This design was run with modified .lib files in place of the original ASAP7 PDK's. Gate delays, capacitances and power were changed (see the excerpt below), so these are not the results of the original ASAP7. The PDK's .lef, .gds and wire RC files are unchanged.

**src/rtl/score_bcd_accumulator_pkg.sv**
```systemverilog
// Shared types and constants for the BCD score accumulator.
package score_bcd_accumulator_pkg;

    typedef enum logic [1:0] {
        IDLE   = 2'd0,
        CONV   = 2'd1,
        ADD    = 2'd2,
        COMMIT = 2'd3
    } state_t;

    localparam int BCD_DIGITS    = 4;
    localparam int BCD_MAX_DIGIT = 9;
    localparam int DEF_MAX_AMT   = 999;

    // Award digits held by the conversion register (awards never exceed 999).
    localparam int CONV_W        = 12;

    // Line-clear point awards.
    localparam int PTS_1_LINE    = 40;
    localparam int PTS_2_LINES   = 100;
    localparam int PTS_3_LINES   = 300;
    localparam int PTS_4_LINES   = 999;

    // Double-dabble correction: every nibble >= 5 gets +3 ahead of the shift.
    function automatic logic [CONV_W-1:0] dd_adjust(input logic [CONV_W-1:0] v);
        logic [CONV_W-1:0] r;
        r = v;
        for (int i = 0; i < CONV_W / 4; i++) begin
            if (v[i*4 +: 4] >= 4'd5) r[i*4 +: 4] = v[i*4 +: 4] + 4'd3;
        end
        return r;
    endfunction

endpackage

```
**src/rtl/score_bcd_accumulator_if.sv**
```systemverilog
// Award request handshake and BCD score bus.
interface score_bcd_accumulator_if #(parameter int AMT_W = 10);
    logic             clear;
    logic             add_valid;
    logic [AMT_W-1:0] add_amount;
    logic             add_ready;
    logic [3:0]       score_1;
    logic [3:0]       score_2;
    logic [3:0]       score_3;
    logic [3:0]       score_4;
    logic             done;
    logic             saturated;

    modport master (
        output clear, add_valid, add_amount,
        input  add_ready, score_1, score_2, score_3, score_4, done, saturated
    );

    modport slave (
        input  clear, add_valid, add_amount,
        output add_ready, score_1, score_2, score_3, score_4, done, saturated
    );
endinterface

```
**src/rtl/score_bcd_accumulator_bcd_digit_adder.sv**
```systemverilog
// Single-digit BCD adder, reused serially across the score digits.
module bcd_digit_adder
    import score_bcd_accumulator_pkg::*;
(
    input  logic [3:0] a,
    input  logic [3:0] b,
    input  logic       cin,
    output logic [3:0] sum,
    output logic       cout
);
    logic [4:0] raw;

    // Binary add, then fold anything above 9 back into a legal digit plus carry.
    always_comb begin
        raw  = {1'b0, a} + {1'b0, b} + {4'd0, cin};
        sum  = raw[3:0];
        cout = 1'b0;
        if (raw > 5'(BCD_MAX_DIGIT)) begin
            sum  = 4'(raw - 5'd10);
            cout = 1'b1;
        end
    end
endmodule

```
**src/rtl/score_bcd_accumulator.sv**
```systemverilog
// Running 4-digit BCD score: convert each award to BCD, add it digit-serially,
// and commit all four digits at once (saturating at 9999).
module score_bcd_accumulator
    import score_bcd_accumulator_pkg::*;
#(
    parameter int AMT_W   = 10,
    parameter int MAX_AMT = DEF_MAX_AMT
) (
    input  logic                   clk,
    input  logic                   rst,
    score_bcd_accumulator_if.slave bus
);
    localparam int SR_W  = CONV_W + AMT_W;
    localparam int CNT_W = $clog2(AMT_W + 1);

    state_t                       state, next_state;
    logic [SR_W-1:0]              sr;
    logic [SR_W-1:0]              sr_adj;
    logic [CNT_W-1:0]             cnt;
    logic                         carry;
    logic [BCD_DIGITS-1:0][3:0]   score, shadow, award;
    logic                         done_q, sat_q;
    logic                         accept, conv_last, add_last;
    logic [AMT_W-1:0]             amt_clamped;
    logic [3:0]                   dsum;
    logic                         dcout;

    assign amt_clamped   = (bus.add_amount > AMT_W'(MAX_AMT)) ? AMT_W'(MAX_AMT) : bus.add_amount;
    assign bus.add_ready = (state == IDLE) && !bus.clear && !rst;
    assign accept        = bus.add_valid && bus.add_ready;
    assign conv_last     = (cnt == CNT_W'(AMT_W - 1));
    assign add_last      = (cnt == CNT_W'(BCD_DIGITS - 1));

    // Upper part of the shift register holds the award BCD once conversion is done.
    assign award  = {4'd0, sr[AMT_W +: CONV_W]};
    assign sr_adj = {dd_adjust(sr[AMT_W +: CONV_W]), sr[AMT_W-1:0]};

    assign bus.score_1   = score[0];
    assign bus.score_2   = score[1];
    assign bus.score_3   = score[2];
    assign bus.score_4   = score[3];
    assign bus.done      = done_q;
    assign bus.saturated = sat_q;

    bcd_digit_adder u_digit_add (
        .a    (score[cnt[1:0]]),
        .b    (award[cnt[1:0]]),
        .cin  (carry),
        .sum  (dsum),
        .cout (dcout)
    );

    // State register.
    always_ff @(posedge clk) begin
        if (rst) state <= IDLE;
        else     state <= next_state;
    end

    // Sequencing: fixed-length CONV and ADD phases; clear aborts from anywhere.
    always_comb begin
        next_state = state;
        unique case (state)
            IDLE:    if (accept)    next_state = CONV;
            CONV:    if (conv_last) next_state = ADD;
            ADD:     if (add_last)  next_state = COMMIT;
            COMMIT:                 next_state = IDLE;
            default:                next_state = IDLE;
        endcase
        if (bus.clear) next_state = IDLE;
    end

    // Datapath: load, double-dabble, serial add into shadow, atomic commit.
    always_ff @(posedge clk) begin
        if (rst) begin
            score  <= '0;
            shadow <= '0;
            sr     <= '0;
            cnt    <= '0;
            carry  <= 1'b0;
            done_q <= 1'b0;
            sat_q  <= 1'b0;
        end else begin
            done_q <= 1'b0;
            if (bus.clear) begin
                score <= '0;
                sat_q <= 1'b0;
            end else begin
                unique case (state)
                    IDLE: begin
                        if (accept) begin
                            sr    <= {CONV_W'(0), amt_clamped};
                            cnt   <= '0;
                            carry <= 1'b0;
                        end
                    end
                    CONV: begin
                        sr  <= sr_adj << 1;
                        cnt <= conv_last ? '0 : cnt + CNT_W'(1);
                    end
                    ADD: begin
                        shadow[cnt[1:0]] <= dsum;
                        carry            <= dcout;
                        cnt              <= cnt + CNT_W'(1);
                    end
                    COMMIT: begin
                        if (carry) begin
                            score <= {BCD_DIGITS{4'(BCD_MAX_DIGIT)}};
                            sat_q <= 1'b1;
                        end else begin
                            score <= shadow;
                        end
                        done_q <= 1'b1;
                    end
                    default: ;
                endcase
            end
        end
    end
endmodule

```
**src/flat_wrapper.sv**
```systemverilog
// flat-port wrapper written by rule: the top's interface ports become plain ports
module score_bcd_accumulator_flat import score_bcd_accumulator_pkg::*;
#(
    parameter int AMT_W   = 10,
    parameter int MAX_AMT = DEF_MAX_AMT
)
  (clk, rst, bus_clear, bus_add_valid, bus_add_amount, bus_add_ready, bus_score_1, bus_score_2, bus_score_3, bus_score_4, bus_done, bus_saturated);
  score_bcd_accumulator_if #(.AMT_W(AMT_W)) bus_i ();
  input  logic clk;
  input  logic rst;
  input wire logic [$bits(bus_i.clear)-1:0] bus_clear;
  input wire logic [$bits(bus_i.add_valid)-1:0] bus_add_valid;
  input wire logic [$bits(bus_i.add_amount)-1:0] bus_add_amount;
  output wire logic [$bits(bus_i.add_ready)-1:0] bus_add_ready;
  output wire logic [$bits(bus_i.score_1)-1:0] bus_score_1;
  output wire logic [$bits(bus_i.score_2)-1:0] bus_score_2;
  output wire logic [$bits(bus_i.score_3)-1:0] bus_score_3;
  output wire logic [$bits(bus_i.score_4)-1:0] bus_score_4;
  output wire logic [$bits(bus_i.done)-1:0] bus_done;
  output wire logic [$bits(bus_i.saturated)-1:0] bus_saturated;
  assign bus_i.clear = bus_clear;
  assign bus_i.add_valid = bus_add_valid;
  assign bus_i.add_amount = bus_add_amount;
  assign bus_add_ready = bus_i.add_ready;
  assign bus_score_1 = bus_i.score_1;
  assign bus_score_2 = bus_i.score_2;
  assign bus_score_3 = bus_i.score_3;
  assign bus_score_4 = bus_i.score_4;
  assign bus_done = bus_i.done;
  assign bus_saturated = bus_i.saturated;
  score_bcd_accumulator #(.AMT_W(AMT_W), .MAX_AMT(MAX_AMT)) u_core (.clk(clk), .rst(rst), .bus(bus_i));
endmodule
```
**config.mk**
```make
export PLATFORM = asap7
export DESIGN_NAME = score_bcd_accumulator_flat
export DESIGN_NICKNAME = d
export VERILOG_FILES = /design/src/rtl/score_bcd_accumulator_pkg.sv /design/src/rtl/score_bcd_accumulator_if.sv /design/src/rtl/score_bcd_accumulator_bcd_digit_adder.sv /design/src/rtl/score_bcd_accumulator.sv /design/src/flat_wrapper.sv
export SDC_FILE = /design/constraint.sdc
export NUM_CORES = 1
export LEC_CHECK = 0
export ABC_AREA = 0
export BUFFER_PORTS_ARGS = -buffer_cell BUFx4_ASAP7_75t_R
export CORE_ASPECT_RATIO = 0.7
export CORE_MARGIN = 0.75
export CORE_UTILIZATION = 40
export CORNER = WC
export CTS_CLUSTER_DIAMETER = 5
export DETAILED_ROUTE_END_ITERATION = 12
export MAX_ROUTING_LAYER = M5
export REMOVE_ABC_BUFFERS = 1
export SLEW_MARGIN = 20
export SYNTH_ARGS = -nofsm -noshare
export SYNTH_HDL_FRONTEND = slang
export SYNTH_SLANG_ARGS = --single-unit
export WC_NLDM_LIB_FILES = /design/modified/asap7sc7p5t_AO_RVT_SS_nldm_211120.lib /design/modified/asap7sc7p5t_INVBUF_RVT_SS_nldm_220122.lib /design/modified/asap7sc7p5t_OA_RVT_SS_nldm_211120.lib /design/modified/asap7sc7p5t_SIMPLE_RVT_SS_nldm_211120.lib /design/modified/asap7sc7p5t_SEQ_RVT_SS_nldm_220123.lib
```
**constraint.sdc**
```tcl
# times in ps, capacitances in fF
create_clock -name clk -period 1063 [get_ports clk]
set_clock_uncertainty 10 [all_clocks]
set_input_delay 212.6 -clock clk [delete_from_list [all_inputs] [get_ports clk]]
set_output_delay 212.6 -clock clk [all_outputs]
set_load 0.5 [all_outputs]
```
**asap7_excerpts/config.mk**
```make
# From asap7/config.mk (excerpt)
# The design's config.mk overrides what is set with ?=.
export DONT_USE_CELLS          = *x1p*_ASAP7* *xp*_ASAP7*
export DONT_USE_CELLS          += SDF* ICG*
export IO_PLACER_H             ?= M4
export IO_PLACER_V             ?= M5
export MIN_ROUTING_LAYER       ?= M2
export MIN_CLK_ROUTING_LAYER   ?= M4
export MAX_ROUTING_LAYER       ?= M7
```
**asap7_excerpts/tech.lef**
```lef
# From asap7/lef/asap7_tech_1x_201209.lef (excerpt)
LAYER M2
  TYPE ROUTING ;
  DIRECTION HORIZONTAL ;
  WIDTH 0.018 ;
  PITCH 0.045 0.036 ;
END M2
LAYER M3
  TYPE ROUTING ;
  DIRECTION VERTICAL ;
  PITCH 0.036 ;
  WIDTH 0.018 ;
END M3
LAYER M4
  TYPE ROUTING ;
  DIRECTION HORIZONTAL ;
  PITCH 0.048 ;
  WIDTH 0.024 ;
END M4
LAYER M5
  TYPE ROUTING ;
  DIRECTION VERTICAL ;
  PITCH 0.048 ;
  WIDTH 0.024 ;
END M5
LAYER M6
  TYPE ROUTING ;
  DIRECTION HORIZONTAL ;
  PITCH 0.064 ;
  WIDTH 0.032 ;
END M6
LAYER M7
  TYPE ROUTING ;
  DIRECTION VERTICAL ;
  PITCH 0.064 ;
  WIDTH 0.032 ;
  TYPE ROUTING ;
  DIRECTION VERTICAL ;
END M7
# From asap7/lef/asap7sc7p5t_28_R_1x_220121a.lef (excerpt)
SITE asap7sc7p5t
  CLASS CORE ;
  SIZE 0.054 BY 0.270 ;
END asap7sc7p5t
```
**asap7_excerpts/setRC.tcl**
```tcl
# From asap7/setRC.tcl (excerpt)
# Resistance in kohm and capacitance in fF, per um of wire. Final timing uses extracted values instead.
set_layer_rc -layer M2 -resistance 4.62311E-02 -capacitance 1.84542E-01
set_layer_rc -layer M3 -resistance 3.63251E-02 -capacitance 1.53955E-01
set_layer_rc -layer M4 -resistance 2.03083E-02 -capacitance 1.89434E-01
set_layer_rc -layer M5 -resistance 1.93005E-02 -capacitance 1.71593E-01
set_layer_rc -layer M6 -resistance 1.18619E-02 -capacitance 1.76146E-01
set_layer_rc -layer M7 -resistance 1.25311E-02 -capacitance 1.47030E-01
set_wire_rc -signal -resistance 3.23151E-02 -capacitance 1.73323E-01
set_wire_rc -clock -resistance 5.13971E-02 -capacitance 1.44549E-01
```
**asap7_excerpts/modified/cells.lib**
```liberty
/* Modified .lib (not the original ASAP7 values) */
/* An excerpt, not the whole library; the values are the modified ones that the flow read. Cells:
   for some kinds of gate, the type with the most instances after synthesis of the first run. Some
   cells of the worst setup path after synthesis of the first run are included. Some of that path's
   arcs have their delay table, with only the index points near the path's slews and loads. Where
   several tables fit an arc's edges, the slowest sets its delay; tables that set no delay on this
   path are left out. The other tables are samples, cut to their first index points. Units and
   nominal conditions, the same in each file, are given once. Other cells, attributes and tables are
   omitted. */
/* /design/modified/asap7sc7p5t_AO_RVT_SS_nldm_211120.lib (modified) */
library (asap7sc7p5t_AO_RVT_SS_nldm_211120) {
  delay_model : table_lookup;
  capacitive_load_unit (1,ff);
  leakage_power_unit : "1pW";
  time_unit : "1ps";
  voltage_unit : "1V";
  nom_voltage : 0.63;
  lu_table_template (delay_template_7x7_x1) {
    variable_1 : input_net_transition;
    variable_2 : total_output_net_capacitance;
  }
  cell (AO21x1_ASAP7_75t_R) {
    area : 0.08748;
    leakage_power () {
      value : 1021.16;
    }
    pin (Y) {
      direction : output;
      function : "(A1 * A2) + (B)";
      max_capacitance : 46.08;
      timing () {
        related_pin : "A2";
        timing_sense : positive_unate;
        timing_type : combinational;
        cell_fall (delay_template_7x7_x1) {
          index_1 ("10, 20");
          index_2 ("1.44, 2.88, 5.76");
          values ( \
            "46.0948, 56.6614, 76.0013", \
            "49.9502, 60.5443, 79.8897" \
          );
        }
      }
    }
    pin (A1) {
      direction : input;
      capacitance : 0.493926;
    }
    pin (A2) {
      direction : input;
      capacitance : 0.507122;
    }
    pin (B) {
      direction : input;
      capacitance : 0.507975;
    }
  }
}
/* /design/modified/asap7sc7p5t_INVBUF_RVT_SS_nldm_220122.lib (modified) */
library (asap7sc7p5t_INVBUF_RVT_SS_nldm_211120) {
  lu_table_template (delay_template_7x7_x1) {
    variable_1 : input_net_transition;
    variable_2 : total_output_net_capacitance;
  }
  cell (BUFx2_ASAP7_75t_R) {
    area : 0.0729;
    leakage_power () {
      value : 1489.86;
    }
    pin (Y) {
      direction : output;
      function : "A";
      max_capacitance : 92.16;
    }
    pin (A) {
      direction : input;
      capacitance : 0.43559;
    }
  }
  cell (BUFx6f_ASAP7_75t_R) {
    area : 0.1458;
    pin (Y) {
      direction : output;
      function : "A";
      max_capacitance : 184.32;
      timing () {
        related_pin : "A";
        timing_sense : positive_unate;
        timing_type : combinational;
        cell_rise (delay_template_7x7_x1) {
          index_1 ("20, 40, 80, 160");
          index_2 ("2.88, 5.76, 11.52, 23.04");
          values ( \
            "28.6993, 32.8312, 40.1611, 54.1345", \
            "35.9472, 40.0528, 47.4883, 61.4518", \
            "46.1595, 50.479, 58.0202, 72.0383", \
            "60.557, 65.2282, 72.998, 87.0606" \
          );
        }
      }
    }
    pin (A) {
      direction : input;
      capacitance : 0.962546;
    }
  }
  cell (INVx1_ASAP7_75t_R) {
    area : 0.04374;
    leakage_power () {
      value : 565.726;
    }
    pin (Y) {
      direction : output;
      function : "!A";
      max_capacitance : 46.08;
      timing () {
        related_pin : "A";
        timing_sense : negative_unate;
        timing_type : combinational;
        cell_rise (delay_template_7x7_x1) {
          index_1 ("40, 80, 160");
          index_2 ("0.72, 1.44");
          values ( \
            "31.2599, 41.5806", \
            "41.4313, 55.8023", \
            "54.2658, 74.1846" \
          );
        }
      }
    }
    pin (A) {
      direction : input;
      capacitance : 0.480376;
    }
  }
}
/* /design/modified/asap7sc7p5t_OA_RVT_SS_nldm_211120.lib (modified) */
library (asap7sc7p5t_OA_RVT_SS_nldm_211120) {
  lu_table_template (delay_template_7x7_x1) {
    variable_1 : input_net_transition;
    variable_2 : total_output_net_capacitance;
  }
  power_lut_template (power_template_7x7_x1) {
    variable_1 : input_transition_time;
    variable_2 : total_output_net_capacitance;
  }
  cell (OA211x2_ASAP7_75t_R) {
    area : 0.11664;
    leakage_power () {
      value : 1503.96;
    }
    pin (Y) {
      direction : output;
      function : "(A1 * B * C) + (A2 * B * C)";
      max_capacitance : 92.16;
      internal_power () {
        related_pin : "C";
        when : "(!A1 * A2 * B)";
        rise_power (power_template_7x7_x1) {
          index_1 ("5, 10");
          index_2 ("1.44, 2.88, 5.76");
          values ( \
            "0.142762, 0.146503, 0.151822", \
            "0.142091, 0.145843, 0.151212" \
          );
        }
      }
    }
    pin (A1) {
      direction : input;
      capacitance : 0.484194;
    }
    pin (A2) {
      direction : input;
      capacitance : 0.515101;
    }
    pin (B) {
      direction : input;
      capacitance : 0.390488;
    }
    pin (C) {
      direction : input;
      capacitance : 0.401417;
    }
  }
  cell (OA31x2_ASAP7_75t_R) {
    area : 0.2187;
    pin (Y) {
      direction : output;
      function : "(A1 * B1) + (A2 * B1) + (A3 * B1)";
      max_capacitance : 92.16;
      timing () {
        related_pin : "A2";
        timing_sense : positive_unate;
        timing_type : combinational;
        cell_rise (delay_template_7x7_x1) {
          index_1 ("20, 40");
          index_2 ("1.44, 2.88, 5.76");
          values ( \
            "46.8508, 53.8162, 65.6553", \
            "54.6052, 61.5511, 73.2375" \
          );
        }
      }
    }
    pin (A1) {
      direction : input;
      capacitance : 0.878631;
    }
    pin (A2) {
      direction : input;
      capacitance : 0.883188;
    }
    pin (A3) {
      direction : input;
      capacitance : 1.07438;
    }
    pin (B1) {
      direction : input;
      capacitance : 0.498789;
    }
  }
}
/* /design/modified/asap7sc7p5t_SIMPLE_RVT_SS_nldm_211120.lib (modified) */
library (asap7sc7p5t_SIMPLE_RVT_SS_nldm_211120) {
  lu_table_template (delay_template_7x7_x1) {
    variable_1 : input_net_transition;
    variable_2 : total_output_net_capacitance;
  }
  power_lut_template (power_template_7x7_x1) {
    variable_1 : input_transition_time;
    variable_2 : total_output_net_capacitance;
  }
  cell (AND2x2_ASAP7_75t_R) {
    area : 0.08748;
    leakage_power () {
      value : 1129.23;
    }
    pin (Y) {
      direction : output;
      function : "(A * B)";
      max_capacitance : 92.16;
    }
    pin (A) {
      direction : input;
      capacitance : 0.51462;
    }
    pin (B) {
      direction : input;
      capacitance : 0.563946;
    }
  }
  cell (AND4x2_ASAP7_75t_R) {
    area : 0.11664;
    pin (Y) {
      direction : output;
      function : "(A * B * C * D)";
      max_capacitance : 92.16;
      timing () {
        related_pin : "A";
        timing_sense : positive_unate;
        timing_type : combinational;
        cell_rise (delay_template_7x7_x1) {
          index_1 ("40, 80");
          index_2 ("1.44, 2.88, 5.76");
          values ( \
            "98.973, 111.733, 132.568", \
            "118.571, 131.379, 152.253" \
          );
        }
      }
    }
    pin (A) {
      direction : input;
      capacitance : 0.634706;
    }
    pin (B) {
      direction : input;
      capacitance : 0.586667;
    }
    pin (C) {
      direction : input;
      capacitance : 0.582493;
    }
    pin (D) {
      direction : input;
      capacitance : 0.602817;
    }
  }
  cell (FAx1_ASAP7_75t_R) {
    area : 0.20412;
    leakage_power () {
      value : 2672.89;
    }
    pin (CON) {
      direction : output;
      function : "(!A * !B) + (!A * !CI) + (!B * !CI)";
      max_capacitance : 46.08;
      timing () {
        related_pin : "B";
        timing_sense : negative_unate;
        timing_type : combinational;
        when : "(!A * CI)";
        cell_rise (delay_template_7x7_x1) {
          index_1 ("20, 40");
          index_2 ("1.44, 2.88, 5.76");
          values ( \
            "47.5331, 67.6094, 106.428", \
            "53.8847, 73.6803, 112.729" \
          );
        }
      }
    }
    pin (SN) {
      direction : output;
      function : "(A * B * !CI) + (A * !B * CI) + (!A * B * CI) + (!A * !B * !CI)";
      max_capacitance : 46.08;
    }
    pin (A) {
      direction : input;
      capacitance : 1.46284;
    }
    pin (B) {
      direction : input;
      capacitance : 1.6006;
    }
    pin (CI) {
      direction : input;
      capacitance : 1.21461;
    }
  }
  cell (NAND2x1_ASAP7_75t_R) {
    area : 0.08748;
    leakage_power () {
      value : 724.129;
    }
    pin (Y) {
      direction : output;
      function : "(!A) + (!B)";
      max_capacitance : 46.08;
      timing () {
        related_pin : "A";
        timing_sense : negative_unate;
        timing_type : combinational;
        cell_rise (delay_template_7x7_x1) {
          index_1 ("5, 10");
          index_2 ("0.72, 1.44, 2.88");
          values ( \
            "16.6058, 21.8713, 32.1804", \
            "18.4298, 23.7405, 34.0924" \
          );
        }
      }
      internal_power () {
        related_pin : "B";
        rise_power (power_template_7x7_x1) {
          index_1 ("5, 10");
          index_2 ("0.72, 1.44, 2.88");
          values ( \
            "0.272508, 0.281032, 0.287232", \
            "0.261316, 0.271989, 0.279381" \
          );
        }
      }
    }
    pin (A) {
      direction : input;
      capacitance : 1.01739;
    }
    pin (B) {
      direction : input;
      capacitance : 1.01689;
    }
  }
  cell (NOR2x1_ASAP7_75t_R) {
    area : 0.08748;
    leakage_power () {
      value : 1230.8;
    }
    pin (Y) {
      direction : output;
      function : "(!A * !B)";
      max_capacitance : 46.08;
      timing () {
        related_pin : "B";
        timing_sense : negative_unate;
        timing_type : combinational;
        cell_fall (delay_template_7x7_x1) {
          index_1 ("40, 80");
          index_2 ("0.72, 1.44, 2.88");
          values ( \
            "37.2818, 46.7011, 61.4128", \
            "50.488, 63.7495, 83.9384" \
          );
        }
      }
    }
    pin (A) {
      direction : input;
      capacitance : 0.996617;
    }
    pin (B) {
      direction : input;
      capacitance : 1.01299;
    }
  }
  cell (OR3x1_ASAP7_75t_R) {
    area : 0.08748;
    leakage_power () {
      value : 805.166;
    }
    pin (Y) {
      direction : output;
      function : "(A) + (B) + (C)";
      max_capacitance : 46.08;
      timing () {
        related_pin : "A";
        timing_sense : positive_unate;
        timing_type : combinational;
        cell_rise (delay_template_7x7_x1) {
          index_1 ("5, 10");
          index_2 ("0.72, 1.44, 2.88");
          values ( \
            "20.4058, 25.5754, 35.4813", \
            "22.2558, 27.4507, 37.4033" \
          );
        }
      }
    }
    pin (A) {
      direction : input;
      capacitance : 0.450327;
    }
    pin (B) {
      direction : input;
      capacitance : 0.41894;
    }
    pin (C) {
      direction : input;
      capacitance : 0.419368;
    }
  }
  cell (XNOR2x2_ASAP7_75t_R) {
    area : 0.16038;
    leakage_power () {
      value : 2656.77;
    }
    pin (Y) {
      direction : output;
      function : "(A * B) + (!A * !B)";
      max_capacitance : 92.16;
      timing () {
        related_pin : "A";
        timing_sense : positive_unate;
        timing_type : combinational;
        when : "B";
        cell_rise (delay_template_7x7_x1) {
          index_1 ("5, 10, 20");
          index_2 ("1.44, 2.88");
          values ( \
            "46.7276, 55.3511", \
            "48.6668, 57.2934", \
            "52.4888, 61.0997" \
          );
        }
      }
    }
    pin (A) {
      direction : input;
      capacitance : 0.703709;
    }
    pin (B) {
      direction : input;
      capacitance : 0.669857;
    }
  }
}
/* /design/modified/asap7sc7p5t_SEQ_RVT_SS_nldm_220123.lib (modified) */
library (asap7sc7p5t_SEQ_RVT_SS_nldm_220123) {
  lu_table_template (delay_template_7x7) {
    variable_1 : input_net_transition;
    variable_2 : total_output_net_capacitance;
  }
  power_lut_template (passive_power_template_7x1) {
    variable_1 : input_transition_time;
  }
  cell (DFFHQNx1_ASAP7_75t_R) {
    area : 0.2916;
    leakage_power () {
      value : 1857.46;
    }
    pin (QN) {
      direction : output;
      function : "IQN";
      max_capacitance : 46.08;
      timing () {
        related_pin : "CLK";
        timing_sense : non_unate;
        timing_type : rising_edge;
        cell_rise (delay_template_7x7) {
          index_1 ("5, 10");
          index_2 ("1.44, 2.88, 5.76");
          values ( \
            "91.0763, 105.966, 131.088", \
            "93.2204, 108.117, 133.235" \
          );
        }
      }
    }
    pin (CLK) {
      direction : input;
      capacitance : 0.348378;
      internal_power () {
        when : "(!D * !QN)";
        fall_power (passive_power_template_7x1) {
          index_1 ("5, 10");
          values ( \
            "0.676953, 0.673798" \
          );
        }
      }
    }
    pin (D) {
      direction : input;
      capacitance : 0.409286;
    }
    ff (IQN,IQNN) {
      clocked_on : "CLK";
      next_state : "!D";
    }
  }
}
```
(results with the modified .lib)
## Use of the excerpt's cells after synthesis of the first run

Cells by type:

| library cell | count | area of all instances (um^2) |
|---|---|---|
| DFFHQNx1 | 63 | 18.371 |
| INVx1 | 42 | 1.837 |
| NAND2x1 | 35 | 3.062 |
| OA211x2 | 34 | 3.966 |
| AO21x1 | 34 | 2.974 |
| BUFx2 | 24 | 1.750 |
| NOR2x1 | 21 | 1.837 |
| OR3x1 | 17 | 1.487 |
| AND2x2 | 15 | 1.312 |
| OA31x2 | 4 | 0.875 |
| BUFx6f | 4 | 0.583 |
| FAx1 | 3 | 0.612 |
| XNOR2x2 | 3 | 0.481 |
| AND4x2 | 2 | 0.233 |
| other types (24) | 114 | 13.122 |
| total | 415 | 52.503 |

## Worst setup path after synthesis of the first run, arc by arc

Ideal clock, no wire load.

| start of the path | value |
|---|---|
| kind | register -> register |
| clock arrival at the launching flip-flop | 0.0 ps |

Arcs:

| library cell | timing arc | edges | input transition (ps) | fanout | output load (fF) | cell delay (ps) |
|---|---|---|---|---|---|---|
| DFFHQNx1 | CLK -> QN | rise -> rise | 0.0 | 3 | 3.04 | 105.2 |
| BUFx6f | A -> Y | rise -> rise | 72.5 | 10 | 6.63 | 49.7 |
| BUFx2 | A -> Y | rise -> rise | 26.3 | 10 | 7.50 | 57.9 |
| BUFx2 | A -> Y | rise -> rise | 64.4 | 10 | 7.06 | 68.5 |
| NOR2x1 | B -> Y | rise -> fall | 61.7 | 1 | 0.51 | 41.1 |
| AO21x1 | B -> Y | fall -> fall | 46.0 | 1 | 0.51 | 52.6 |
| AO21x1 | A2 -> Y | fall -> fall | 18.7 | 1 | 1.60 | 50.6 |
| FAx1 | B -> CON | fall -> rise | 31.7 | 2 | 1.69 | 54.8 |
| FAx1 | CI -> SN | rise -> fall | 87.5 | 5 | 3.61 | 179.1 |
| INVx1 | A -> Y | fall -> rise | 128.7 | 2 | 1.02 | 56.7 |
| AND4x2 | A -> Y | rise -> rise | 72.2 | 7 | 4.68 | 140.6 |
| OA21x2 | A2 -> Y | rise -> rise | 86.3 | 4 | 3.50 | 66.8 |
| OA31x2 | A2 -> Y | rise -> rise | 39.0 | 1 | 0.41 | 49.2 |

| at the end point | value |
|---|---|
| arrival time | 972.8 ps |
| required time | 1,017.6 ps |
| setup slack | 44.8 ps |

(results with the modified .lib)
==> results of run 1 <==
-- sequential cells by signal (all words and copies together) (netlist names) --
register              flops
u_core.bus.done           1
u_core.bus.saturated      1
u_core.bus.score_1        4
u_core.bus.score_2        4
u_core.bus.score_3        4
u_core.bus.score_4        4
u_core.carry              1
u_core.cnt                4
u_core.shadow            16
u_core.sr                22
u_core.state              2
-- per-stage QoR --
stage / std cells / setup slack (ps)
after floorplan: 383 / -41.5
after detailed placement: 491 / 17.5
after global routing: 516 / 44.5
final: 516 / 79.9
after CTS: 507 / 11.0
after global placement: 491 / 43.0
-- metal layers --
metal	GRT usage [%]	up-vias	wire (µm)
M1	-	1481	-
M2	21.2	2059	507
M3	13.1	181	433
M4	2.64	26	82
M5	1.82	0	20
M6	-	0	0
M7	-	-	0
-- power by group through the flow --
stage                     Combinational [mW]  Sequential [mW]  Clock (mW)
final                                 0.0128           0.0854      0.0401
after global routing                  0.0134           0.0854      0.0431
after CTS                             0.0124           0.0854      0.0409
after detailed placement              0.0124           0.0887           0
after global placement                0.0124           0.0887           0
after floorplan                      0.00857           0.0888           0
-- cells in the final DEF (no fill, tap or decap), types with 2 or more instances in the layout --
master                 n
AND2x2_ASAP7_75t_R    15
AND3x1_ASAP7_75t_R    14
AND4x1_ASAP7_75t_R     4
AND4x2_ASAP7_75t_R     2
AO21x1_ASAP7_75t_R    34
AO221x1_ASAP7_75t_R    4
AO32x1_ASAP7_75t_R     2
AOI211x1_ASAP7_75t_R   7
AOI21x1_ASAP7_75t_R   13
BUFx2_ASAP7_75t_R      2
BUFx3_ASAP7_75t_R     12
BUFx4_ASAP7_75t_R     41
DFFHQNx1_ASAP7_75t_R  62
FAx1_ASAP7_75t_R       3
INVx1_ASAP7_75t_R     42
INVx2_ASAP7_75t_R      6
INVx3_ASAP7_75t_R      2
INVx4_ASAP7_75t_R      4
NAND2x1_ASAP7_75t_R   35
NOR2x1_ASAP7_75t_R    21
OA211x2_ASAP7_75t_R   34
OA21x2_ASAP7_75t_R    15
OA31x2_ASAP7_75t_R     4
OAI21x1_ASAP7_75t_R   11
OAI22x1_ASAP7_75t_R   12
OR2x2_ASAP7_75t_R      7
OR3x1_ASAP7_75t_R     17
OR4x1_ASAP7_75t_R      5
XNOR2x2_ASAP7_75t_R    3
-- what timing repair did --
item                                    CTS  global route
setup buffers                             0             5
hold endpoints to repair                  0             0
endpoints found under the setup margin    0             8
resized for setup                         0             0
-- cell families (layout without fill, tap and decap cells) --
| group | Yosys count | in the layout | share of synthesized area (%) |
|---|---|---|---|
| xor gates and xnor gates | 5 | 5 | 1.56 |
| adders and majority gates | 4 | 4 | 1.42 |
| DFF | 63 | 63 | 35.0 |
| AOI/OAI and AO/OA | 138 | 138 | 30.9 |
| buffers and inverters | 81 | 112 | 9.58 |
| and+or+nand+nor | 124 | 124 | 21.5 |
-- worst max path at each step --
stage | startpoint | end | slack [ps]
floorplan | u_core.cnt[1] | u_core.shadow[9] | -42
global placement | u_core.cnt[1] | u_core.shadow[9] | 43
finish | u_core.cnt[1] | u_core.shadow[1] | 80
detailed placement | u_core.cnt[1] | u_core.shadow[13] | 17
global route | u_core.cnt[1] | u_core.shadow[13] | 44
CTS | u_core.cnt[1] | u_core.shadow[13] | 11
-- worst max-delay path, cell delays in order (launching register included) --
cell and delay (ps):
DFFHQNx2_ASAP7_75t_R 139, BUFx3_ASAP7_75t_R 79, NOR2x1_ASAP7_75t_R 48, AO21x1_ASAP7_75t_R 55, AO21x1_ASAP7_75t_R 52, FAx1_ASAP7_75t_R 67, MAJx2_ASAP7_75t_R 62, OAI21x1_ASAP7_75t_R 22
FAx1_ASAP7_75t_R 98, BUFx2_ASAP7_75t_R 62, BUFx2_ASAP7_75t_R 42, NOR2x1_ASAP7_75t_R 36, AND4x2_ASAP7_75t_R 94, OR4x1_ASAP7_75t_R 46, AO21x1_ASAP7_75t_R 44
-- area by class of cell --
| class | instances | area, µm² | area share [%] |
|---|---|---|---|
| Sequential cell | 63 | 18.4 | 31.7 |
| Timing Repair Buffer | 47 | 4.61 | 7.94 |
| Inverter | 49 | 2.26 | 3.89 |
| Clock inverter | 6 | 0.525 | 0.904 |
| Clock buffer | 10 | 1.12 | 1.93 |
| Multi-Input combinational cell | 271 | 29.1 | 50.1 |
| Tap cell | 70 | 2.04 | 3.52 |
==> tab_implementation.tex, run 1 <==
\begin{tabular}{lr}
\hline
Metric & Value \\
\hline
\multicolumn{2}{l}{\textbf{Hold path}} \\
Hold EP & u\_core.bus.score\_4[1] \\
Hold path start & u\_core.shadow[13] \\
Number of cells traversed by the worst hold path & 1 \\
Worst Hold Class & flop to flop \\
\multicolumn{2}{l}{\textbf{Finish}} \\
Share of final-layout standard cells stronger than drive strength 1 & 35.2\% \\
Fill cell total of the finished layout & 645 \\
Layout area overhead & 10.6\% \\
Post-layout nets & 458 \\
ANT cells & 0 \\
Final core utilization & 45.0\% \\
Post-Layout Inst Area & 58.0 µm² \\
\multicolumn{2}{l}{\textbf{Power}} \\
Power per cell area & 2380 mW/mm² \\
Proportion of total power due to net switching & 18.4\% \\
Total power after layout & 0.138 mW \\
Part of the total power dissipated in sequential elements & 61.7\% \\
Net load switching power & 0.0254 mW \\
Max VDD drop & 0.000767 V \\
Static power due to leakage & 567 nW \\
Internal cell power & 0.112 mW \\
Combinational Power Share & 9.3\% \\
Clock network power share & 29.0\% \\
\multicolumn{2}{l}{\textbf{Logic synthesis}} \\
Post-Syn Instances & 415 \\
Top cells by area, synth & DFFHQNx1\_ASAP7\_75t\_R, OA211x2\_ASAP7\_75t\_R, NAND2x1\_ASAP7\_75t\_R, AO21x1\_ASAP7\_75t\_R, INVx1\_ASAP7\_75t\_R \\
Mapped Area & 52.5 µm² \\
Most frequent cell after synthesis & DFFHQNx1\_ASAP7\_75t\_R \\
Area share of the leading cell type in the synthesized netlist & 35.0\% \\
Cell taking the most area after synthesis & DFFHQNx1\_ASAP7\_75t\_R \\
Number of unique standard cell types used by synthesis & 38 \\
Primary flip-flop cell chosen by synthesis mapping & DFFHQNx1\_ASAP7\_75t\_R \\
Post-synthesis sequential element count & 63 \\
Post-synthesis average cell area & 0.127 µm² \\
Share of the yosys chip area belonging to registers & 35.0\% \\
Cell types with the highest counts after synthesis & DFFHQNx1\_ASAP7\_75t\_R, INVx1\_ASAP7\_75t\_R, NAND2x1\_ASAP7\_75t\_R \\
Yosys synthesis warning count & 1 \\
Post-synth ARST share & 0\% \\
\multicolumn{2}{l}{\textbf{Detailed routing}} \\
Antenna Violating Nets Remaining & 0 \\
Final WL & 1040 µm \\
Remaining DRCs & 0 \\
Drt wl/cell & 2.02 µm \\
Number of iterations in the first detailed-routing pass & 4 \\
Iteration-0 DRC Markers & 102 \\
Vias per inst & 7.26 \\
Number of vias in the routed layout & 3,747 \\
\multicolumn{2}{l}{\textbf{Worst setup path}} \\
Category of the worst setup path launch point & flop \\
Data arrival time at the worst-slack endpoint & 1046 ps \\
Worst Setup End Kind & flop \\
Biggest fanout along the worst timing path & 15 \\
Reg2reg path depth & 14 \\
Reg2reg end & u\_core.shadow[1] \\
Startpoint of the worst register-to-register path & u\_core.cnt[1] \\
Required time of the critical path & 1126 ps \\
Startpoint-to-endpoint class of the critical path & flop to flop \\
Register-to-register setup slack & 80 ps \\
\multicolumn{2}{l}{\textbf{STA}} \\
Unrepaired setup endpoints after global routing & false \\
Achievable clock frequency & 1020 MHz \\
Portion of the clock cycle consumed by the worst path in the final layout & 92.5\% \\
Clock period minus final worst setup slack & 983 ps \\
Final hold viol count & 0 \\
Smallest hold slack & 79.6 ps \\
Remaining max-slew budget at the tightest pin & 32.0\% \\
Number of endpoints failing setup at the final stage & 0 \\
Max-slew violations & 0 \\
Measured slew at the worst slew-check pin & 218 ps \\
Setup TNS Final & 0 ps \\
\multicolumn{2}{l}{\textbf{Placed design}} \\
Final estimated routing congestion in global placement & 0.656 \\
Count of input and output buffers & 32 \\
Placed cell area & 55.6 µm² \\
Total half-perimeter wirelength after legalization and detailed placement & 750 µm \\
\multicolumn{2}{l}{\textbf{Clocking}} \\
Clock slew at reported path FFs & 33 ps \\
Clock latency of the later-clocked register in the worst-skew pair & 97 ps \\
Inserted Clock Buffers & 9 \\
Cts-stage hold buffer count & 0 \\
CTS H-Tree Depth & 3 \\
CTS Sinks & 63 \\
Clock tree from TritonCTS & done \\
Clock root cell & BUFx4\_ASAP7\_75t\_R \\
Largest buffer count on any clock path & 2 \\
\multicolumn{2}{l}{\textbf{Floorplan}} \\
Total die area & 168 µm² \\
Standard-cell rows & 35 \\
X dimension of the die & 15.2 µm \\
Boundary Pins & 33 \\
Starting utilization of the core area & 40.7\% \\
Die Y-Extent & 11.1 µm \\
Core Box Area & 129 µm² \\
\multicolumn{2}{l}{\textbf{Global route}} \\
Via count of the first global-routing pass & 3,362 \\
Total Routing Usage GR & 10.3\% \\
Largest net degree at the start of global routing & 28 \\
Gr ovfl total & 0 \\
Global-route wire length before repair & 1680 µm \\
\multicolumn{2}{l}{\textbf{Run status}} \\
Result of the run & complete, no violations \\
\multicolumn{2}{l}{\textbf{Job}} \\
Max-capacitance violation count & 0 \\
\hline
\end{tabular}
No activity file was read; power rests on OpenSTA's default activity.
==> run 2, diff against run 1 <==
--- a/config.mk
+++ b/config.mk
@@ -9,12 +9,14 @@
 export BUFFER_PORTS_ARGS = -buffer_cell BUFx4_ASAP7_75t_R
 export CORE_ASPECT_RATIO = 0.7
 export CORE_MARGIN = 0.75
-export CORE_UTILIZATION = 40
+export CORE_UTILIZATION = 30
 export CORNER = WC
 export CTS_CLUSTER_DIAMETER = 5
 export DETAILED_ROUTE_END_ITERATION = 12
+export GPL_TIMING_DRIVEN = 0
 export MAX_ROUTING_LAYER = M5
 export REMOVE_ABC_BUFFERS = 1
+export SETUP_SLACK_MARGIN = 15.0
 export SLEW_MARGIN = 20
 export SYNTH_ARGS = -nofsm -noshare
 export SYNTH_HDL_FRONTEND = slang
(results with the modified .lib)
==> run 2 against run 1 <==
Against the previous run: fmax decreased by 0.53%; combinational power up 4%; via count decreased by 1.1%; critical endpoint unchanged; power is 2.1% lower; largest cell class unchanged; non-clock buffer count stayed put; largest power group unchanged.
==> tab_implementation.tex, run 2 (synthesis gave the netlist of run 1 again) <==
\begin{tabular}{lr}
\hline
Metric & Value \\
\hline
\multicolumn{2}{l}{\textbf{Power}} \\
Power per cell area & 2310 mW/mm² (-3.0\%) \\
Internal cell power & 0.109 mW (-2.9\%) \\
Clock network power share & 27.0\% (-2.0 points) \\
Proportion of total power due to net switching & 19.0\% (+0.64 points) \\
Static power due to leakage & 572 nW (+0.96\%) \\
Net load switching power & 0.0257 mW (+1.3\%) \\
Part of the total power dissipated in sequential elements & 63.2\% (+1.5 points) \\
Max VDD drop & 0.000597 V (-22\%) \\
Combinational Power Share & 9.8\% (+0.5 points) \\
\multicolumn{2}{l}{\textbf{Finish}} \\
Leading cell types in the layout, fill and taps excluded & DFFHQNx1\_ASAP7\_75t\_R, INVx1\_ASAP7\_75t\_R, BUFx4\_ASAP7\_75t\_R \\
Post-layout nets & 458 (unchanged) \\
Top Registers & u\_core.sr: 22 flops, u\_core.shadow: 16 flops \\
Final core utilization & 34.4\% (-11 points) \\
ANT cells & 0 (unchanged) \\
Fill cell total of the finished layout & 800 (+24\%) \\
Number of flip-flops under the largest register name & 22 (unchanged) \\
Share of final-layout standard cells stronger than drive strength 1 & 35.4\% (+0.22 points) \\
Leading cell type in the layout, fill and taps excluded & DFFHQNx1\_ASAP7\_75t\_R \\
Top reg by flops & u\_core.sr \\
Post-Layout Inst Area & 58.6 µm² (+0.90\%) \\
Post-layout instance count excluding filler cells & 526 (+1.9\%) \\
Layout area overhead & 11.6\% \\
\multicolumn{2}{l}{\textbf{Detailed routing}} \\
Antenna Violating Nets Remaining & 0 (unchanged) \\
M2 wire length & 516 µm (+1.8\%) \\
Routed M4 length & 68 µm (-17\%) \\
Number of vias in the routed layout & 3,707 (-1.1\%) \\
Remaining DRCs & 0 (unchanged) \\
Vias per inst & 7.05 (-2.9\%) \\
Iteration-0 DRC Markers & 78 (-24\%) \\
Drt wl/cell & 1.99 µm (-1.3\%) \\
Final WL & 1050 µm (+0.58\%) \\
Number of iterations in the first detailed-routing pass & 3 (-1) \\
M3 WL & 442 µm (+2.1\%) \\
\multicolumn{2}{l}{\textbf{Worst setup path}} \\
Worst Setup End Kind & flop \\
Category of the worst setup path launch point & flop \\
Termination of the worst setup path & u\_core.shadow[1] \\
Data arrival time at the worst-slack endpoint & 1054 ps (+8 ps) \\
Slowest stage delay, CP & 158 ps (+19 ps) \\
Reg2reg path depth & 13 (-1) \\
Reg2reg end & u\_core.shadow[1] \\
Startpoint-to-endpoint class of the critical path & flop to flop \\
Required time of the critical path & 1128 ps (+3 ps) \\
Startpoint of the worst register-to-register path & u\_core.cnt[1] \\
Biggest fanout along the worst timing path & 12 (-3) \\
Most frequent CP cell & AO21x1\_ASAP7\_75t\_R \\
Register-to-register setup slack & 75 ps (-5 ps) \\
Cell-by-cell listing of the critical path & BUFx6f -> NOR2x1 -> AO21x1 -> AO21x1 -> FAx1 -> MAJx2 -> OAI21x1 -> FAx1 -> BUFx2 -> NOR2x1 -> AND4x2 -> OR4x1 -> AO21x1 \\
Worst Setup SP & u\_core.cnt[1] \\
Crit path max-delay cell type & DFFHQNx2\_ASAP7\_75t\_R \\
\multicolumn{2}{l}{\textbf{Clocking}} \\
Inserted Clock Buffers & 9 (unchanged) \\
Clock root cell & BUFx4\_ASAP7\_75t\_R \\
Largest buffer count on any clock path & 2 (unchanged) \\
Cts-stage hold buffer count & 0 (unchanged) \\
Clock latency of the later-clocked register in the worst-skew pair & 99 ps (about the same) \\
CTS H-Tree Depth & 3 (unchanged) \\
Clock tree from TritonCTS & done \\
CTS Sinks & 63 (unchanged) \\
Clock slew at reported path FFs & 37 ps (+4 ps) \\
\multicolumn{2}{l}{\textbf{Placed design}} \\
Placed cell area & 56.5 µm² (+1.6\%) \\
Count of input and output buffers & 32 (unchanged) \\
Final estimated routing congestion in global placement & 0.575 (-12\%) \\
Total half-perimeter wirelength after legalization and detailed placement & 773 µm (+3.1\%) \\
Inst Count DP & 505 (+2.9\%) \\
\multicolumn{2}{l}{\textbf{STA}} \\
Final hold viol count & 0 (unchanged) \\
Unrepaired setup endpoints after global routing & false \\
Achievable clock frequency & 1010 MHz (-0.53\%) \\
Portion of the clock cycle consumed by the worst path in the final layout & 93.0\% (+0.50 points) \\
Remaining max-slew budget at the tightest pin & 27.6\% (-4.4 points) \\
Max-slew violations & 0 (unchanged) \\
Number of endpoints failing setup at the final stage & 0 (unchanged) \\
Smallest hold slack & 74.5 ps (-5.11 ps) \\
Clock period minus final worst setup slack & 988 ps (+5.27 ps) \\
Measured slew at the worst slew-check pin & 232 ps (+14.1 ps) \\
\multicolumn{2}{l}{\textbf{Floorplan}} \\
Core Box Area & 170 µm² (+32\%) \\
Boundary Pins & 33 (unchanged) \\
Starting utilization of the core area & 30.8\% (-9.8 points) \\
Total die area & 218 µm² (+29\%) \\
Standard-cell rows & 40 (+14\%) \\
X dimension of the die & 17.3 µm (+14\%) \\
Die Y-Extent & 12.6 µm (+13\%) \\
\multicolumn{2}{l}{\textbf{Global route}} \\
Gr ovfl total & 0 (unchanged) \\
Largest net degree at the start of global routing & 28 (unchanged) \\
Total Routing Usage GR & 7.65\% (-2.6 points) \\
Global-route wire length before repair & 1660 µm (-0.95\%) \\
Via count of the first global-routing pass & 3,370 (+0.24\%) \\
\multicolumn{2}{l}{\textbf{Hold path}} \\
Worst Hold Class & flop to flop \\
\multicolumn{2}{l}{\textbf{Run status}} \\
Result of the run & complete, no violations \\
\multicolumn{2}{l}{\textbf{Job}} \\
Max-capacitance violation count & 0 (unchanged) \\
\hline
\end{tabular}
## run 2: worst min-delay path by stage
stage | cells after the start | from | endpoint
floorplan | 1 | u_core.bus.score_1[0] | u_core.bus.score_1[0]
global placement | 1 | u_core.bus.score_1[0] | u_core.bus.score_1[0]
detailed placement | 1 | u_core.bus.score_4[0] | u_core.bus.score_4[0]
CTS | 1 | u_core.shadow[13] | u_core.bus.score_4[1]
global route | 1 | u_core.shadow[13] | u_core.bus.score_4[1]
finish | 1 | u_core.shadow[13] | u_core.bus.score_4[1]
## run 2: stage by stage
| step | setup slack [ps] | TNS (ps) | power [mW] |
|---|---|---|---|
| after CTS | 32.7 | 0 | 0.136 |
| after global placement | -167 | -1747 | 0.101 |
| final | 74.6 | 0 | 0.135 |
| after floorplan | -41.5 | -237 | 0.0973 |
| after detailed placement | -105 | -1078 | 0.102 |
| after global routing | 38.8 | 0 | 0.138 |
## run 2: power by group through the flow
stage	Sequential [mW]	Combinational, mW	Clock (mW)
after global routing	0.0855	0.0139	0.0391
after detailed placement	0.0889	0.0127	0
after CTS	0.0856	0.0128	0.0374
final	0.0855	0.0133	0.0366
after floorplan	0.0888	0.00857	0
after global placement	0.0890	0.0119	0
## run 2: metal layers
| layer | global-route usage, % | up-vias | share of wire (%) |
|---|---|---|---|
| M5 | 1.40 | 0 | 2.1 |
| M6 | - | 0 | 0 |
| M1 | - | 1482 | - |
| M7 | - | - | 0 |
| M4 | 1.79 | 28 | 6.5 |
| M2 | 15.7 | 2011 | 49 |
| M3 | 10.0 | 186 | 42 |
## run 2: cell type report
| cell class | count | area [µm²] | share of cell area (%) |
|---|---|---|---|
| flip-flops and latches | 63 | 18.4 | 31.4 |
| inverters | 49 | 2.30 | 3.93 |
| clock buffers | 9 | 0.919 | 1.57 |
| multi-input cells | 271 | 29.2 | 49.8 |
| repair buffers | 47 | 4.87 | 8.31 |
| well taps | 80 | 2.33 | 3.98 |
| clock inverters | 7 | 0.583 | 0.996 |
## run 2: repair_timing
item                                    in CTS  in global routing
gates resized for setup                      3                  2
cloned                                       0                  0
setup buffers                                2                  1
pin swaps                                    1                  0
endpoints found under the setup margin      13                  4
## run 2: worst max-delay path, delay by kind of cell, from the launching register on
family / cells / cell delay [ps]
compound gates: 4 / 179
flops: 1 / 158
simple gates: 4 / 220
buf+inv: 2 / 123
fa+ha+maj: 3 / 271
